[src/rtl/wr_resp_sched_if.sv]
// B-channel bundle shared by the mux side and the master side
// of the write-response scheduler.
interface wr_resp_sched_if;
  logic [3:0] bid;
  logic [1:0] bresp;
  logic       bvalid;
  logic       bready;

  modport master (
    output bid,
    output bresp,
    output bvalid,
    input  bready
  );

  modport slave (
    input  bid,
    input  bresp,
    input  bvalid,
    output bready
  );
endinterface

[src/rtl/wr_resp_sched.sv]
// Write-response scheduler: per-region outstanding tracking,
// round-robin mux select and a 2-entry skid FIFO to the master.
module wr_resp_sched #(
  parameter int MAX_OUT = 4,
  parameter int CNT_W   = 4
) (
  input  logic           clk,
  input  logic           reset_n,
  input  logic [3:0]     awid,
  input  logic           awvalid,
  input  logic           awready,
  output logic           aw_allow,
  output logic [2:0]     sel,
  wr_resp_sched_if.slave  s_b,
  wr_resp_sched_if.master m00_axi_b,
  output logic           err_unexp,
  output logic           err_ovf
);

  localparam logic [CNT_W-1:0] MAX_C = CNT_W'(MAX_OUT);
  localparam logic [CNT_W-1:0] ONE   = CNT_W'(1);

  logic [CNT_W-1:0] cnt [4];
  logic [1:0]       aw_r;
  logic [1:0]       b_r;
  logic [1:0]       sel_q;
  logic [1:0]       sel_d;
  logic [1:0]       idx;
  logic             found;
  logic             aw_fire;
  logic             b_in;
  logic             b_out;
  logic [3:0]       inc;
  logic [3:0]       dec;
  logic [3:0]       busy;
  logic             ovf_hit;
  logic             unexp_hit;
  logic [1:0]       occ;
  logic             wp;
  logic             rp;
  logic [5:0]       mem [2];

  always_comb begin
    aw_fire   = awvalid & awready;
    b_in      = s_b.bvalid & s_b.bready;
    b_out     = m00_axi_b.bvalid & m00_axi_b.bready;
    aw_r      = awid[3:2];
    b_r       = s_b.bid[3:2];
    inc       = '0;
    dec       = '0;
    busy      = '0;
    ovf_hit   = 1'b0;
    unexp_hit = 1'b0;
    for (int r = 0; r < 4; r++) begin
      inc[r]  = aw_fire && (aw_r == 2'(r));
      dec[r]  = b_in && (b_r == 2'(r));
      busy[r] = (cnt[r] != '0) || inc[r];
      if (inc[r] && !dec[r] && cnt[r] == MAX_C)
        ovf_hit = 1'b1;
      if (dec[r] && !inc[r] && cnt[r] == '0)
        unexp_hit = 1'b1;
    end
  end

  assign aw_allow = (cnt[aw_r] != MAX_C);

  always_ff @(posedge clk or negedge reset_n) begin
    if (!reset_n) begin
      for (int r = 0; r < 4; r++)
        cnt[r] <= '0;
    end else begin
      for (int r = 0; r < 4; r++) begin
        if (inc[r] && !dec[r] && cnt[r] != MAX_C)
          cnt[r] <= cnt[r] + ONE;
        else if (dec[r] && !inc[r] && cnt[r] != '0)
          cnt[r] <= cnt[r] - ONE;
      end
    end
  end

  always_ff @(posedge clk or negedge reset_n) begin
    if (!reset_n) begin
      err_ovf   <= 1'b0;
      err_unexp <= 1'b0;
    end else begin
      if (ovf_hit)
        err_ovf <= 1'b1;
      if (unexp_hit)
        err_unexp <= 1'b1;
    end
  end

  always_ff @(posedge clk or negedge reset_n) begin
    if (!reset_n)
      sel_q <= '0;
    else
      sel_q <= sel_d;
  end

  // Leave the current region once it is idle or has just been served;
  // it is searched last so the others get a turn first.
  always_comb begin
    sel_d = sel_q;
    found = 1'b0;
    idx   = sel_q;
    if (cnt[sel_q] == '0 || (b_in && b_r == sel_q)) begin
      for (int k = 1; k <= 4; k++) begin
        idx = sel_q + 2'(k);
        if (!found && busy[idx]) begin
          sel_d = idx;
          found = 1'b1;
        end
      end
    end
  end

  assign sel = {1'b0, sel_q};

  always_ff @(posedge clk or negedge reset_n) begin
    if (!reset_n) begin
      occ    <= '0;
      wp     <= 1'b0;
      rp     <= 1'b0;
      mem[0] <= '0;
      mem[1] <= '0;
    end else begin
      if (b_in) begin
        mem[wp] <= {s_b.bid, s_b.bresp};
        wp      <= ~wp;
      end
      if (b_out)
        rp <= ~rp;
      occ <= occ + {1'b0, b_in} - {1'b0, b_out};
    end
  end

  assign s_b.bready       = (occ != 2'd2);
  assign m00_axi_b.bvalid = (occ != 2'd0);
  assign m00_axi_b.bid    = mem[rp][5:2];
  assign m00_axi_b.bresp  = mem[rp][1:0];

endmodule

[src/flat_wrapper.sv]
// flat-port wrapper written by rule: the top's interface ports become plain ports
module wr_resp_sched_flat 
#(
  parameter int MAX_OUT = 4,
  parameter int CNT_W   = 4
)
  (clk, reset_n, awid, awvalid, awready, aw_allow, sel, err_unexp, err_ovf, s_b_bid, s_b_bresp, s_b_bvalid, s_b_bready, m00_axi_b_bid, m00_axi_b_bresp, m00_axi_b_bvalid, m00_axi_b_bready);
  wr_resp_sched_if s_b_i ();
  wr_resp_sched_if m00_axi_b_i ();
  input  logic clk;
  input  logic reset_n;
  input  logic [3:0] awid;
  input  logic awvalid;
  input  logic awready;
  output logic aw_allow;
  output logic [2:0] sel;
  output logic err_unexp;
  output logic err_ovf;
  input wire logic [$bits(s_b_i.bid)-1:0] s_b_bid;
  input wire logic [$bits(s_b_i.bresp)-1:0] s_b_bresp;
  input wire logic [$bits(s_b_i.bvalid)-1:0] s_b_bvalid;
  output wire logic [$bits(s_b_i.bready)-1:0] s_b_bready;
  output wire logic [$bits(m00_axi_b_i.bid)-1:0] m00_axi_b_bid;
  output wire logic [$bits(m00_axi_b_i.bresp)-1:0] m00_axi_b_bresp;
  output wire logic [$bits(m00_axi_b_i.bvalid)-1:0] m00_axi_b_bvalid;
  input wire logic [$bits(m00_axi_b_i.bready)-1:0] m00_axi_b_bready;
  assign s_b_i.bid = s_b_bid;
  assign s_b_i.bresp = s_b_bresp;
  assign s_b_i.bvalid = s_b_bvalid;
  assign s_b_bready = s_b_i.bready;
  assign m00_axi_b_bid = m00_axi_b_i.bid;
  assign m00_axi_b_bresp = m00_axi_b_i.bresp;
  assign m00_axi_b_bvalid = m00_axi_b_i.bvalid;
  assign m00_axi_b_i.bready = m00_axi_b_bready;
  wr_resp_sched #(.MAX_OUT(MAX_OUT), .CNT_W(CNT_W)) u_core (.clk(clk), .reset_n(reset_n), .awid(awid), .awvalid(awvalid), .awready(awready), .aw_allow(aw_allow), .sel(sel), .s_b(s_b_i), .m00_axi_b(m00_axi_b_i), .err_unexp(err_unexp), .err_ovf(err_ovf));
endmodule
[config.mk]
export PLATFORM = ihp-sg13g2
export DESIGN_NAME = wr_resp_sched_flat
export DESIGN_NICKNAME = d
export VERILOG_FILES = /design/src/rtl/wr_resp_sched_if.sv /design/src/rtl/wr_resp_sched.sv /design/src/flat_wrapper.sv
export SDC_FILE = /design/constraint.sdc
export NUM_CORES = 1
export LEC_CHECK = 0
export BUFFER_PORTS_ARGS = -buffer_cell sg13g2_buf_2
export CAP_MARGIN = 20
export CORE_UTILIZATION = 30
export CTS_CLUSTER_DIAMETER = 40
export DETAILED_ROUTE_END_ITERATION = 16
export HOLD_SLACK_MARGIN = 0.03
export PLACE_DENSITY = 0.53
export SLEW_MARGIN = 40
export SYNTH_ARGS = -nofsm -noshare
export SYNTH_HDL_FRONTEND = slang
export SYNTH_SLANG_ARGS = --single-unit
[constraint.sdc]
create_clock -name clk -period 1.1 [get_ports clk]
set_input_delay 0.22 -clock clk [delete_from_list [all_inputs] [get_ports clk]]
set_output_delay 0.22 -clock clk [all_outputs]
set_load 0.1 [all_outputs]
==> results.toml <==
[setup_path]
critical_path.max_stage_delay_ps = 280
end_kind = "output port"
r2r_cells = 8
worstPathRequired_ps = 880
slowest_stage = "mux4_1"
r2r_setup_slack_ps = 0
crit_arrival_ps = 1020
path_cells = "nor2_2 > nand3b_1 > mux4_1 > buf_16"
r2r_end = "u_core.cnt[3]"
startpoint_type = "register"
critPathKind = "reg -> out"
cp_max_fo = 2
r2r-start = "u_core.occ[1]"

[synth]
synth_top_area_frac = 0.4033
syn-num-nets = 293
synth.cell_area_um2 = 4373
synth.area.top_cells = "dfrbpq_1 40%, mux2_1 10%, o21ai_1 5.4%"
synth_seq_area_share = 0.4033
ys_seq_elements = 36
synth_simple_gate_area_frac = 0.2457
yosysWarningCount = 1
synth-compound-area-share = 0.1323
syn_area_per_cell_um2 = 15.79
synth_top_area_cell = "dfrbpq_1"
synthMuxAreaShare = 0.1170
synth_comb_area_leader = "simple AND/OR/NAND/NOR gates"
synth.distinct_cells = 34
synthXorXnorAreaFrac = 0.02988
synthCells = 277

[floorplanning]
std_cell_rows = 31
start_util = 0.3110
boundaryPins = 30
fp.dieH_um = 155.7
design.die.area_um2 = 24250
design.core.area_um2 = 14060
taps = 0
die_w_um = 155.7

[worst_hold_path]
worstHoldStart = "m00_axi_b_bready"
min_to = "u_core.occ[1]"
min_path_type = "in -> reg"
min_path_cells = 2

[drt]
via_count = 2289
first_pass_iters = 4
wl_per_cell_um = 21.66
final_antenna_net_count = 0
drc = 0
drt_iter0_markers = 136
post_drt_via_cell_ratio = 5.945
wirelength_um = 8339

[sta]
whs_ps = 190.4
worst_pin_slew_ps = 226.2
fmax_ghz = 0.8062
drv_fanout = 0
min_period_ps = 1240
clock-skew-final_ps = 6.312
slew_headroom = 0.9098
hold_violations = 0
fin_ws_ps = -140.4
timing.final.crit_share = 1.128
rsz0062_at_grt = "true"
drv_slew = 0
tns_ps = -140.7
setup_viol = 2

[clock_tree]
clock_latency_ps = 230
cts_tree = "done"
numClockSinks = 36
htree_levels = 3
cts_buffer_depth = 2
cts-root-buf = "buf_4"
cts_buffers = 9
clkTransAtPathRegs_ps = 40
postCtsHoldBufs = 0

[power_and_ir_drop]
powerDensity_nw_per_um2 = 1178
leakage_nw = 560.1
vdd_drop_max_v = 0.01982
finalPower_mw = 6.492

[job]
maxCapViolCount = 0

[run_status]
outcome = "complete, but fails checks"
violations = "setup timing"

[final_layout]
syn_to_final_growth_pct = 26.02
layout_commonest_cell = "buf_1"
drive_gt1_frac = 0.2234
final_cell_mix = "73 x buf_1, 26 x o21ai_1, 25 x buf_2, 24 x mux2_1, 24 x dfrbpq_1"
nets = 396
fin_util = 0.3919
diodes = 0

[placement]
dp.final_hpwl_um = 6292
io_buffers = 26
place_congestion = 0.4754

[global_routing]
grt_pass1_vias = 2396
antenna_found_initial = 0
grt_max_degree = 9
track_usage = 0.04881
grt_pass1_wl_um = 13800
grt_overflow = 0
==> worst max path at each step <==
stage	slack, ps	cells after the start	endpoint	startpoint
final	-140	4	aw_allow	u_core.cnt[12]
after global routing	-210	4	aw_allow	u_core.cnt[9]
after detailed placement	-70	7	u_core.cnt[4]	s_b_bid[2]
after CTS	-140	4	aw_allow	u_core.cnt[12]
after global placement	-50	7	u_core.cnt[6]	s_b_bid[2]
after floorplan	-4	4	aw_allow	u_core.cnt[0]
==> kinds of logic after synthesis <==
kind of cell	Yosys count
and+or+nand+nor	113
AOI/OAI and AO/OA	58
DFF	36
buffers and inverters	34
muxes	26
xor gates and xnor gates	9
other	1
==> timing repair <==
item / 4_1_cts / 5_1_grt
gates cloned: 0 / 0
setup endpoints to repair: 12 / 33
setup buffers: 9 / 13
endpoints found under the hold margin: 0 / 0
gates resized for setup: 19 / 22
pin swaps: 5 / 22
==> synth_stat cells <==
master	number
mux4_1	2
a21o_1	3
or4_1	4
inv_1	13
inv_4	1
and3_1	5
nor3_2	1
dfrbpq_1	36
or2_1	6
nor2_2	3
or3_1	2
nor2b_2	1
nand3b_1	2
nand2b_1	3
nand4_1	8
o21ai_1	26
a22oi_1	8
and2_1	13
xnor2_1	6
a221oi_1	5
a21oi_1	16
nand2_1	17
nor3_1	8
buf_8	4
mux2_1	24
buf_1	8
nor2_1	16
nor2b_1	5
nor4_2	1
nor4_1	6
nand3_1	12
tielo	1
buf_2	8
xor2_1	3
==> layer usage <==
layer	vias to the layer above	GRT usage	wire, um
Metal3	18	0.08610	4164
Metal5	-	0	0
Metal4	0	0	87
Metal1	1223	-	-
Metal2	1048	0.1116	4087
==> flip-flops by register name (all words and copies together), names as in the netlist <==
name              count
u_core.rp             1
u_core.occ            2
u_core.mem           12
u_core.err_ovf        1
u_core.wp             1
u_core.err_unexp      1
u_core.cnt           16
u_core.sel_q          2
==> where the power goes <==
part	internal [mW]	switching, mW	total [mW]
logic	1.27	1.81	3.08
registers	2.49	0.259	2.75
clock network	0.341	0.322	0.663
total	4.10	2.39	6.49
==> through the flow <==
step                      instances  area [um^2]  setup slack, ps
after floorplan                 277         4391           -3.998
after global placement          349         4966           -50.16
after detailed placement        349         4966           -65.27
after CTS                       374         5274           -143.7
after global routing            385         5510           -212.3
final                           385         5510           -140.4
==> layout make-up <==
class / instances / area, um^2
tie: 1 / 7.258
sequential: 36 / 1785
clock inverter: 4 / 21.77
inverter: 14 / 88.91
fill: 909 / 8551
clock buffer: 12 / 152.4
multi-input combinational: 206 / 2388
timing repair buffer: 112 / 1067
==> critical path: cells and delay by family, from the launching register on <==
| family | cells | cell delay (ps) |
|---|---|---|
| multiplexers | 1 | 280 |
| AND/OR/NAND/NOR | 2 | 200 |
| flip-flops | 1 | 200 |
| buffers and inverters | 1 | 120 |
No activity file was read; power rests on OpenSTA's default activity.
